`config.mk`:
```
export PLATFORM = asap7
export DESIGN_NAME = fft_out_reorder
export DESIGN_NICKNAME = d
export VERILOG_FILES = /design/src/rtl/fft_pkg.sv /design/src/rtl/fft_pingpong_ram.sv /design/src/rtl/fft_out_reorder.sv
export SDC_FILE = /design/constraint.sdc
export NUM_CORES = 2
export LEC_CHECK = 0
export BUFFER_PORTS_ARGS = -buffer_cell BUFx2_ASAP7_75t_R
export CAP_MARGIN = 10
export CORE_ASPECT_RATIO = 1.4
export CORE_UTILIZATION = 60
export CORNER = TC
export CTS_CLUSTER_SIZE = 28
export DETAILED_ROUTE_END_ITERATION = 16
export PLACE_DENSITY_LB_ADDON = 0.15
export SYNTH_ARGS = -nofsm -noshare
export SYNTH_HDL_FRONTEND = slang
export SYNTH_SLANG_ARGS = --single-unit
```
`constraint.sdc`:
```
# times in ps, capacitances in fF
create_clock -name clk -period 400 [get_ports clk]
set_input_delay 80 -clock clk [delete_from_list [all_inputs] [get_ports clk]]
set_output_delay 80 -clock clk [all_outputs]
set_load 1 [all_outputs]
```
`src/rtl/fft_pkg.sv`:
```
// Shared constants, sample typedef and bit-reversal helper for the 32-point FFT pipeline.
package fft_pkg;

   localparam int unsigned DATA_W = 16;
   localparam int unsigned N      = 32;
   localparam int unsigned LOG2N  = 5;

   typedef struct packed {
      logic signed [DATA_W-1:0] re;
      logic signed [DATA_W-1:0] im;
   } cplx_t;

   typedef enum logic {
      BANK_FREE,
      BANK_FULL
   } bank_state_t;

   function automatic logic [LOG2N-1:0] bitrev5(input logic [LOG2N-1:0] k);
      logic [LOG2N-1:0] r;
      r = '0;
      for (int unsigned b = 0; b < LOG2N; b++) begin
         r[b] = k[LOG2N-1-b];
      end
      return r;
   endfunction

endpackage

```
`src/rtl/fft_pingpong_ram.sv`:
```
// Two-bank frame store: one synchronous write port, one asynchronous read port.
module fft_pingpong_ram
   import fft_pkg::*;
(
   input  logic                  clk,
   input  logic                  we,
   input  logic                  wr_bank,
   input  logic [LOG2N-1:0]      wr_addr,
   input  logic [2*DATA_W-1:0]   wr_data,
   input  logic                  rd_bank,
   input  logic [LOG2N-1:0]      rd_addr,
   output logic [2*DATA_W-1:0]   rd_data
);

   logic [2*DATA_W-1:0] mem [2][N];

   always_ff @(posedge clk) begin
      if (we) begin
         mem[wr_bank][wr_addr] <= wr_data;
      end
   end

   assign rd_data = mem[rd_bank][rd_addr];

endmodule

```
`src/rtl/fft_out_reorder.sv`:
```
// Reorders bit-reversed FFT output frames into natural bin order through a ping-pong store
// with a ready/valid output register.
module fft_out_reorder
   import fft_pkg::*;
(
   input  logic                     clk,
   input  logic                     rst,
   input  logic                     valid_i,
   input  logic signed [DATA_W-1:0] data_in_r,
   input  logic signed [DATA_W-1:0] data_in_i,
   output logic                     ready_o,
   output logic                     overflow_o,
   output logic                     valid_o,
   input  logic                     ready_i,
   output logic signed [DATA_W-1:0] data_out_r,
   output logic signed [DATA_W-1:0] data_out_i,
   output logic [LOG2N-1:0]         index_o,
   output logic                     last_o
);

   localparam logic [LOG2N-1:0] CNT_LAST = LOG2N'(N - 1);

   bank_state_t         bank_st  [2];
   bank_state_t         bank_nxt [2];
   logic                wr_bank;
   logic                rd_bank;
   logic [LOG2N-1:0]    wr_cnt;
   logic [LOG2N-1:0]    rd_cnt;
   logic                wr_acc;
   logic                wr_done;
   logic                load;
   logic                rd_done;
   logic [2*DATA_W-1:0] rd_data;

   assign ready_o = (bank_st[wr_bank] == BANK_FREE);
   assign wr_acc  = valid_i && ready_o;
   assign wr_done = wr_acc && (wr_cnt == CNT_LAST);
   assign load    = (bank_st[rd_bank] == BANK_FULL) && (!valid_o || ready_i);
   assign rd_done = load && (rd_cnt == CNT_LAST);

   // A write can only complete on a free bank and a read only on a full one, so the two
   // updates always land on different banks.
   always_comb begin
      bank_nxt = bank_st;
      if (wr_done) begin
         bank_nxt[wr_bank] = BANK_FULL;
      end
      if (rd_done) begin
         bank_nxt[rd_bank] = BANK_FREE;
      end
   end

   fft_pingpong_ram u_ram (
      .clk     (clk),
      .we      (wr_acc),
      .wr_bank (wr_bank),
      .wr_addr (bitrev5(wr_cnt)),
      .wr_data ({data_in_r, data_in_i}),
      .rd_bank (rd_bank),
      .rd_addr (rd_cnt),
      .rd_data (rd_data)
   );

   always_ff @(posedge clk) begin
      if (rst) begin
         bank_st[0] <= BANK_FREE;
         bank_st[1] <= BANK_FREE;
         wr_bank    <= 1'b0;
         rd_bank    <= 1'b0;
         wr_cnt     <= '0;
         rd_cnt     <= '0;
         overflow_o <= 1'b0;
         valid_o    <= 1'b0;
         last_o     <= 1'b0;
         index_o    <= '0;
         data_out_r <= '0;
         data_out_i <= '0;
      end else begin
         bank_st <= bank_nxt;

         if (wr_acc) begin
            if (wr_done) begin
               wr_cnt  <= '0;
               wr_bank <= ~wr_bank;
            end else begin
               wr_cnt <= wr_cnt + 1'b1;
            end
         end

         if (valid_i && !ready_o) begin
            overflow_o <= 1'b1;
         end

         if (load) begin
            data_out_r <= rd_data[2*DATA_W-1:DATA_W];
            data_out_i <= rd_data[DATA_W-1:0];
            index_o    <= rd_cnt;
            last_o     <= (rd_cnt == CNT_LAST);
            valid_o    <= 1'b1;
            if (rd_done) begin
               rd_cnt  <= '0;
               rd_bank <= ~rd_bank;
            end else begin
               rd_cnt <= rd_cnt + 1'b1;
            end
         end else if (valid_o && ready_i) begin
            valid_o <= 1'b0;
            last_o  <= 1'b0;
         end
      end
   end

endmodule

```
`asap7_excerpts/config.mk`:
```
# Some lines of asap7/config.mk
# A value set with ?= is a default, which the design's own settings replace.
export DONT_USE_CELLS          = *x1p*_ASAP7* *xp*_ASAP7*
export DONT_USE_CELLS          += SDF* ICG*
export PLACE_DENSITY ?= 0.60
export MIN_ROUTING_LAYER       ?= M2
export MIN_CLK_ROUTING_LAYER   ?= M4
export MAX_ROUTING_LAYER       ?= M7
```
`asap7_excerpts/tech.lef`:
```
# Some lines of asap7/lef/asap7_tech_1x_201209.lef
LAYER M2
  TYPE ROUTING ;
  DIRECTION HORIZONTAL ;
  WIDTH 0.018 ;
  PITCH 0.045 0.036 ;
END M2
LAYER M3
  TYPE ROUTING ;
  DIRECTION VERTICAL ;
  PITCH 0.036 ;
  WIDTH 0.018 ;
END M3
LAYER M4
  TYPE ROUTING ;
  DIRECTION HORIZONTAL ;
  PITCH 0.048 ;
  WIDTH 0.024 ;
END M4
LAYER M5
  TYPE ROUTING ;
  DIRECTION VERTICAL ;
  PITCH 0.048 ;
  WIDTH 0.024 ;
END M5
LAYER M6
  TYPE ROUTING ;
  DIRECTION HORIZONTAL ;
  PITCH 0.064 ;
  WIDTH 0.032 ;
END M6
LAYER M7
  TYPE ROUTING ;
  DIRECTION VERTICAL ;
  PITCH 0.064 ;
  WIDTH 0.032 ;
  TYPE ROUTING ;
  DIRECTION VERTICAL ;
END M7
# Some lines of asap7/lef/asap7sc7p5t_28_R_1x_220121a.lef
SITE asap7sc7p5t
  CLASS CORE ;
  SIZE 0.054 BY 0.270 ;
END asap7sc7p5t
```
`asap7_excerpts/setRC.tcl`:
```
# Some lines of asap7/setRC.tcl
# kohm/um and fF/um, for estimates until the routed wires are extracted.
set_layer_rc -layer M2 -resistance 4.62311E-02 -capacitance 1.84542E-01
set_layer_rc -layer M3 -resistance 3.63251E-02 -capacitance 1.53955E-01
set_layer_rc -layer M4 -resistance 2.03083E-02 -capacitance 1.89434E-01
set_layer_rc -layer M5 -resistance 1.93005E-02 -capacitance 1.71593E-01
set_layer_rc -layer M6 -resistance 1.18619E-02 -capacitance 1.76146E-01
set_layer_rc -layer M7 -resistance 1.25311E-02 -capacitance 1.47030E-01
set_wire_rc -signal -resistance 3.23151E-02 -capacitance 1.73323E-01
set_wire_rc -clock -resistance 5.13971E-02 -capacitance 1.44549E-01
```
`asap7_excerpts/cells.lib`:
```
/* An excerpt, not the whole library; the values are those that the flow read. It holds, for a
   selection of cell families, the type with the most total area after synthesis. It also covers
   part of the worst setup path after layout. Delay tables are given for some arcs of that path, cut
   to the rows and columns near its slews and loads. Of an arc's conditions, only those that set its
   delay on the path are kept. Units and nominal conditions, the same in each file, are given once.
   Everything else is left out. */
/* asap7/lib/NLDM/asap7sc7p5t_AO_RVT_TT_nldm_211120.lib.gz */
library (asap7sc7p5t_AO_RVT_TT_nldm_211120) {
  delay_model : table_lookup;
  capacitive_load_unit (1,ff);
  leakage_power_unit : "1pW";
  time_unit : "1ps";
  voltage_unit : "1V";
  input_threshold_pct_fall : 50;
  input_threshold_pct_rise : 50;
  nom_temperature : 25;
  nom_voltage : 0.7;
  output_threshold_pct_fall : 50;
  output_threshold_pct_rise : 50;
  slew_lower_threshold_pct_fall : 10;
  slew_lower_threshold_pct_rise : 10;
  slew_upper_threshold_pct_fall : 90;
  slew_upper_threshold_pct_rise : 90;
  operating_conditions (PVT_0P7V_25C) {
    process : 1;
    temperature : 25;
    voltage : 0.7;
  }
  lu_table_template (delay_template_7x7_x1) {
    variable_1 : input_net_transition;
    variable_2 : total_output_net_capacitance;
  }
  cell (AO21x1_ASAP7_75t_R) {
    area : 0.08748;
    leakage_power () {
      value : 121.333;
    }
    pin (Y) {
      direction : output;
      function : "(A1 * A2) + (B)";
    }
    pin (A1) {
      direction : input;
      capacitance : 0.556025;
      rise_capacitance : 0.556025;
      fall_capacitance : 0.547479;
    }
    pin (A2) {
      direction : input;
      capacitance : 0.57002;
      rise_capacitance : 0.57002;
      fall_capacitance : 0.56961;
    }
    pin (B) {
      direction : input;
      capacitance : 0.570737;
      rise_capacitance : 0.56451;
      fall_capacitance : 0.570737;
    }
  }
  cell (AO221x1_ASAP7_75t_R) {
    area : 0.1458;
    pin (Y) {
      direction : output;
      function : "(A1 * A2) + (B1 * B2) + (C)";
      timing () {
        related_pin : "C";
        timing_sense : positive_unate;
        timing_type : combinational;
        when : "(A1 * !A2 * B1 * !B2)";
        cell_fall (delay_template_7x7_x1) {
          index_1 ("10, 20");
          index_2 ("2.88, 5.76");
          values ( \
            "40.1273, 50.4464", \
            "42.5917, 52.9165" \
          );
        }
      }
    }
    pin (A1) {
      direction : input;
      capacitance : 0.47191;
      rise_capacitance : 0.464921;
      fall_capacitance : 0.47191;
    }
    pin (A2) {
      direction : input;
      capacitance : 0.437606;
      rise_capacitance : 0.435392;
      fall_capacitance : 0.437606;
    }
    pin (B1) {
      direction : input;
      capacitance : 0.517836;
      rise_capacitance : 0.517645;
      fall_capacitance : 0.517836;
    }
    pin (B2) {
      direction : input;
      capacitance : 0.484954;
      rise_capacitance : 0.484954;
      fall_capacitance : 0.479405;
    }
    pin (C) {
      direction : input;
      capacitance : 0.481658;
      rise_capacitance : 0.475252;
      fall_capacitance : 0.481658;
    }
  }
}
/* asap7/lib/NLDM/asap7sc7p5t_INVBUF_RVT_TT_nldm_220122.lib.gz */
library (asap7sc7p5t_INVBUF_RVT_TT_nldm_211120) {
  lu_table_template (delay_template_7x7_x1) {
    variable_1 : input_net_transition;
    variable_2 : total_output_net_capacitance;
  }
  cell (BUFx10_ASAP7_75t_R) {
    area : 0.20412;
    pin (Y) {
      direction : output;
      function : "A";
      timing () {
        related_pin : "A";
        timing_sense : positive_unate;
        timing_type : combinational;
        cell_fall (delay_template_7x7_x1) {
          index_1 ("10, 20");
          index_2 ("23.04, 46.08, 92.16");
          values ( \
            "31.3623, 39.8417, 55.6574", \
            "35.0221, 43.5095, 59.3371" \
          );
        }
      }
    }
    pin (A) {
      direction : input;
      capacitance : 1.20694;
      rise_capacitance : 1.20694;
      fall_capacitance : 1.20673;
    }
  }
  cell (BUFx6f_ASAP7_75t_R) {
    area : 0.1458;
    pin (Y) {
      direction : output;
      function : "A";
      timing () {
        related_pin : "A";
        timing_sense : positive_unate;
        timing_type : combinational;
        cell_fall (delay_template_7x7_x1) {
          index_1 ("20, 40");
          index_2 ("5.76, 11.52");
          values ( \
            "23.4789, 27.2467", \
            "29.6023, 33.501" \
          );
        }
      }
    }
    pin (A) {
      direction : input;
      capacitance : 1.20287;
      rise_capacitance : 1.20169;
      fall_capacitance : 1.20287;
    }
  }
}
/* asap7/lib/NLDM/asap7sc7p5t_OA_RVT_TT_nldm_211120.lib.gz */
library (asap7sc7p5t_OA_RVT_TT_nldm_211120) {
  lu_table_template (delay_template_7x7_x1) {
    variable_1 : input_net_transition;
    variable_2 : total_output_net_capacitance;
  }
  cell (OA221x2_ASAP7_75t_R) {
    area : 0.23328;
    pin (Y) {
      direction : output;
      function : "(A1 * B1 * C) + (A1 * B2 * C) + (A2 * B1 * C) + (A2 * B2 * C)";
      timing () {
        related_pin : "A1";
        timing_sense : positive_unate;
        timing_type : combinational;
        when : "(!A2 * B1 * B2 * C)";
        cell_fall (delay_template_7x7_x1) {
          index_1 ("10, 20, 40");
          index_2 ("1.44, 2.88");
          values ( \
            "37.2305, 41.1418", \
            "39.7521, 43.65", \
            "44.8731, 48.7576" \
          );
        }
      }
    }
    pin (A1) {
      direction : input;
      capacitance : 0.866054;
      rise_capacitance : 0.866054;
      fall_capacitance : 0.85751;
    }
    pin (A2) {
      direction : input;
      capacitance : 0.928107;
      rise_capacitance : 0.928107;
      fall_capacitance : 0.912086;
    }
    pin (B1) {
      direction : input;
      capacitance : 0.847594;
      rise_capacitance : 0.847594;
      fall_capacitance : 0.840203;
    }
    pin (B2) {
      direction : input;
      capacitance : 0.912555;
      rise_capacitance : 0.912555;
      fall_capacitance : 0.898038;
    }
    pin (C) {
      direction : input;
      capacitance : 0.898124;
      rise_capacitance : 0.897594;
      fall_capacitance : 0.898124;
    }
  }
}
/* asap7/lib/NLDM/asap7sc7p5t_SEQ_RVT_TT_nldm_220123.lib */
library (asap7sc7p5t_SEQ_RVT_TT_nldm_220123) {
  lu_table_template (delay_template_7x7) {
    variable_1 : input_net_transition;
    variable_2 : total_output_net_capacitance;
  }
  cell (DFFHQNx1_ASAP7_75t_R) {
    area : 0.2916;
    leakage_power () {
      value : 229.737;
    }
    pin (QN) {
      direction : output;
      function : "IQN";
    }
    pin (CLK) {
      direction : input;
      capacitance : 0.474736;
      rise_capacitance : 0.474467;
      fall_capacitance : 0.474736;
    }
    pin (D) {
      direction : input;
      capacitance : 0.558822;
      rise_capacitance : 0.558822;
      fall_capacitance : 0.555706;
    }
    ff (IQN,IQNN) {
      clocked_on : "CLK";
      next_state : "!D";
    }
  }
  cell (DFFHQNx3_ASAP7_75t_R) {
    area : 0.32076;
    pin (QN) {
      direction : output;
      function : "IQN";
      timing () {
        related_pin : "CLK";
        timing_sense : non_unate;
        timing_type : rising_edge;
        cell_fall (delay_template_7x7) {
          index_1 ("10, 20");
          index_2 ("1.44, 2.88");
          values ( \
            "67.3921, 72.3184", \
            "70.7172, 75.6469" \
          );
        }
      }
    }
    pin (CLK) {
      direction : input;
      capacitance : 0.475262;
      rise_capacitance : 0.475262;
      fall_capacitance : 0.474992;
    }
    pin (D) {
      direction : input;
      capacitance : 0.55868;
      rise_capacitance : 0.55868;
      fall_capacitance : 0.555974;
    }
    ff (IQN,IQNN) {
      clocked_on : "CLK";
      next_state : "!D";
    }
  }
}
/* asap7/lib/NLDM/asap7sc7p5t_SIMPLE_RVT_TT_nldm_211120.lib.gz */
library (asap7sc7p5t_SIMPLE_RVT_TT_nldm_211120) {
  cell (NOR2x1_ASAP7_75t_R) {
    area : 0.08748;
    leakage_power () {
      value : 82.0628;
    }
    pin (Y) {
      direction : output;
      function : "(!A * !B)";
    }
    pin (A) {
      direction : input;
      capacitance : 1.00136;
      rise_capacitance : 0.963743;
      fall_capacitance : 1.00136;
    }
    pin (B) {
      direction : input;
      capacitance : 1.01718;
      rise_capacitance : 1.01718;
      fall_capacitance : 1.01471;
    }
  }
}
```
Use of the excerpt's cells after synthesis
instances and area
  library cell      number  area (um^2)
  DFFHQNx1          2,103   613.235
  AO21x1            1,987   173.823
  NOR2x1            1,831   160.176
  AO221x1           159     23.182
  OA221x2           63      14.697
  BUFx6f            18      2.624
  other types (27)  4,815   413.328
  total             10,976  1,401.065

Cell delays on the worst setup path of the routed design
Loads are pin plus wire capacitance. Wire resistance can move a delay away from a plain table lookup.

start of the path
  path type = register to register
  clock arrival at the launching flip-flop = 109.1 ps

arc by arc
  library cell  timing arc  edge in and out  wire delay to the input (ps)  slew at the input (ps)  fanout  output load (fF)  cell delay (ps)  arrival at the output (ps)
  DFFHQNx3      CLK -> QN   rise -> fall     0.0                           16.9                    2       2.46              73.1             182.2
  BUFx6f        A -> Y      fall -> fall     0.1                           30.1                    8       11.50             27.5             209.8
  BUFx6f        A -> Y      fall -> fall     6.6                           28.6                    5       9.04              27.3             243.7
  BUFx10        A -> Y      fall -> fall     3.1                           19.3                    44      36.21             29.9             276.7
  OA211x2       A2 -> Y     fall -> fall     27.1                          90.3                    1       0.68              53.1             356.8
  OA21x2        A2 -> Y     fall -> fall     0.1                           16.0                    1       1.02              26.0             382.9
  OA221x2       A1 -> Y     fall -> fall     0.1                           12.8                    1       1.66              38.4             421.4
  AO221x1       C -> Y      fall -> fall     0.4                           14.6                    1       3.30              42.3             464.0
  OA211x2       A2 -> Y     fall -> fall     1.4                           32.4                    1       0.58              37.6             502.9

at the end point
  arrival = 503.0 ps
  required time = 495.9 ps
  path slack = -7.1 ps

==> summary.txt <==
Layout
  • Ant diodes: 0
  • Multi-input gate area: 668 sq um
  • Cell area after layout: 1460 sq um
  • Share of cells above drive strength 1: 20.5%
  • Area Growth Syn to Fin: 4.00%
  • Number of nets in the layout: 10.5k
  • # fillers: 11.5k
  • Flip-flop and latch area: 613 sq um

CTS
  • Clk sinks: 2103
  • CTS buffer count: 102
  • Clock buffer depth: 3
  • H-tree depth: 3
  • Root Driver: BUFx16f
  • CTS clock-pin slew for the worst setup and hold paths: 29 ps
  • CTS tree: done
  • Skew-Pair Late Insertion Delay: 110 ps

STA
  • Hold Vio Cnt, Final: 0
  • Minimum clock period: 407 ps
  • Setup ws final: -7.10 ps
  • Slew @ Worst Pin: 191 ps
  • Fin. max-slew vios: 0
  • Setup violators final: 17
  • TNS Setup: -61.2 ps
  • Relative slew slack: 40.4%
  • Tcrit/Tclk final: 102%
  • Max Clk Rate: 2.46 GHz
  • Worst Hold Slack: 21.9 ps
  • Clock Skews: 16.0 ps
  • RSZ-0062 raised after global routing: yes

Critical path
  • CP endpoint kind: flop
  • Max FO, Critical Path: 44
  • Crit path kind: reg2reg
  • Startpoint type of the worst setup path: flop
  • CP arrival: 503 ps
  • CP required: 496 ps

Yosys
  • Distinct cells, synth: 33
  • Post-Syn Area: 1400 sq um
  • Net Count, Synth: 11.0k
  • Top FF cell, synth: DFFHQNx1
  • Ys Warns: 1
  • Sequential area share after synthesis: 43.8%
  • Top-area cell type share of the netlist area: 43.8%
  • Asr flop ratio synth: 0%
  • Synth top cells by count: DFFHQNx1 (2103), AO21x1 (1987), NOR2x1 (1831), NAND2x1 (914), BUFx2 (875)
  • Count leader, synth: DFFHQNx1
  • Cells after synthesis: 11.0k
  • Top area cells in the synthesized netlist: DFFHQNx1 (44%), AO21x1 (12%), NOR2x1 (11%)
  • Leading area contributor after synthesis: DFFHQNx1
  • Register bit count reported by yosys: 2103
  • Avg Cell Area, Syn: 0.128 sq um

Die
  • DIE HEIGHT: 59.2 um
  • Die area: 2540 sq um
  • Initial Util: 60.3%
  • Num ports: 77
  • CORE AREA: 2320 sq um
  • Die extent in x: 42.8 um
  • Row cnt: 211

Routing
  • Iter 0 DRT Violations: 2750
  • DR WL/cell: 2.94 um
  • Vias per Instance: 8.48
  • DRC viols: 0
  • M2 Wirelength: 11500 um
  • WL M4: 4020 um
  • Via count: 94.3k
  • DR WL M3: 16700 um
  • Detailed Routing Iterations Pass 1: 5
  • Post-route ant nets: 0
  • Final WL: 32700 um

Global route
  • Vias in the first global route: 82.4k
  • Largest net degree at the start of global routing: 100
  • First-pass GRT wire length: 47800 um
  • Total grt overflow: 0
  • Gr usage total: 14.8%

Power and ir drop
  • PwrDens: 9310 nW/um^2
  • P_leak: 1510 nW
  • Peak supply drop: 5.50 mV
  • Total power: 13.6 mW

Place
  • Post-place setup slack: 8.49 ps
  • Cell Area, Placed: 1390 sq um
  • RePlAce Congestion: 0.582
  • Detailed Place HPWL: 20400 um
  • Port bufs: 76

Job
  • Max-cap violation count: 0

Hold path
  • Worst hold path class: in2reg

Run status
  • Status: complete, but fails checks
  • Failing checks: negative setup slack
## worst max-delay path, cell delays in order, from the launching register on
cell	delay [ps]
DFFHQNx3	73
BUFx6f	28
BUFx6f	27
BUFx10	30
OA211x2	53
OA21x2	26
OA221x2	38
AO221x1	42
OA211x2	38
## cell type report
| type | instances | area share [%] |
|---|---|---|
| Inverter | 769 | 2.32 |
| Multi-Input combinational cell | 6993 | 45.9 |
| Clock inverter | 18 | 0.120 |
| Timing Repair Buffer | 540 | 4.56 |
| Clock buffer | 170 | 3.98 |
| Tap cell | 528 | 1.06 |
| Sequential cell | 2103 | 42.1 |
## power by group
| part | switching [mW] | internal [mW] | total [mW] | leakage [nW] |
|---|---|---|---|---|
| Sequential | 0.201 | 6.63 | 6.83 | 451 |
| Combinational | 0.514 | 0.809 | 1.32 | 963 |
| Clock | 2.17 | 3.24 | 5.41 | 94.5 |
## what timing repair did
action | in CTS | in global routing
endpoints found under the hold margin | 4 | 0
resized for setup | 1 | 71
hold buffers | 2 | 0
setup endpoints to repair | 1 | 32
cloned | 0 | 10
setup buffers | 0 | 8
pin swaps | 0 | 21
## final timing paths
| path | startpoint | to | slack [ps] | cells after the start |
|---|---|---|---|---|
| max | flop | data_out_r[11]$_SDFFE_PP0P_ | -7 | 8 |
| min reg2reg | index_o[0]$_SDFFE_PP0P_ | index_o[0]$_SDFFE_PP0P_ | 61 | 1 |
| max reg2reg | flop | data_out_r[11]$_SDFFE_PP0P_ | -7 | 8 |
| min | rst | index_o[0]$_SDFFE_PP0P_ | 22 | 3 |
## routing by layer
metal	track usage, %	vias up	part of all wire [%]
M1	-	35570	-
M2	34.6	52445	35
M3	32.7	5864	51
M4	3.04	377	12
M5	1.45	4	1.3
M6	0	2	0
M7	0.00652	-	0.0031
## cell families after synthesis
family / after synthesis / share of synthesized area, %
compound gates: 3509 / 25.8
xor+xnor: 4 / 0.0458
buf+inv: 1880 / 8.55
flops: 2103 / 43.8
simple gates: 3480 / 21.8
## cells in the final DEF (no fill, tap or decap), drive strengths merged
cell type / instances
OA211: 746
OR3: 197
AOI211: 1
DFFHQN: 2103
AO33: 64
AO32: 1
AND2: 189
OAI21: 126
OA221: 63
AO221: 159
NAND2: 914
XNOR2: 3
OR4: 34
AND5: 6
OA21: 232
AOI221: 1
AND4: 10
NAND3: 1
AND3: 170
AOI21: 128
BUF: 710
AO21: 1987
OR5: 1
OA31: 1
NOR2: 1831
XOR2: 1
OR2: 127
INV: 786
CKINVDC: 1
## sequential cells by signal, summed over array words and instances, names as in the netlist, named ones only
register    flops
rd_bank         1
overflow_o      1
wr_cnt          5
bank_st         2
data_out_i     16
data_out_r     16
wr_bank         1
valid_o         1
rd_cnt          5
last_o          1
u_ram.mem    2048
index_o         5
## through the flow
stage | utilization (%) | std cells
after global placement | 59.9 | 10913
after global routing | 62.7 | 11121
after floorplan | - | 10976
after detailed placement | 59.9 | 10913
after CTS | 62.5 | 11103
final | 62.7 | 11121
Note: power is estimated with default switching activity, not from simulation.
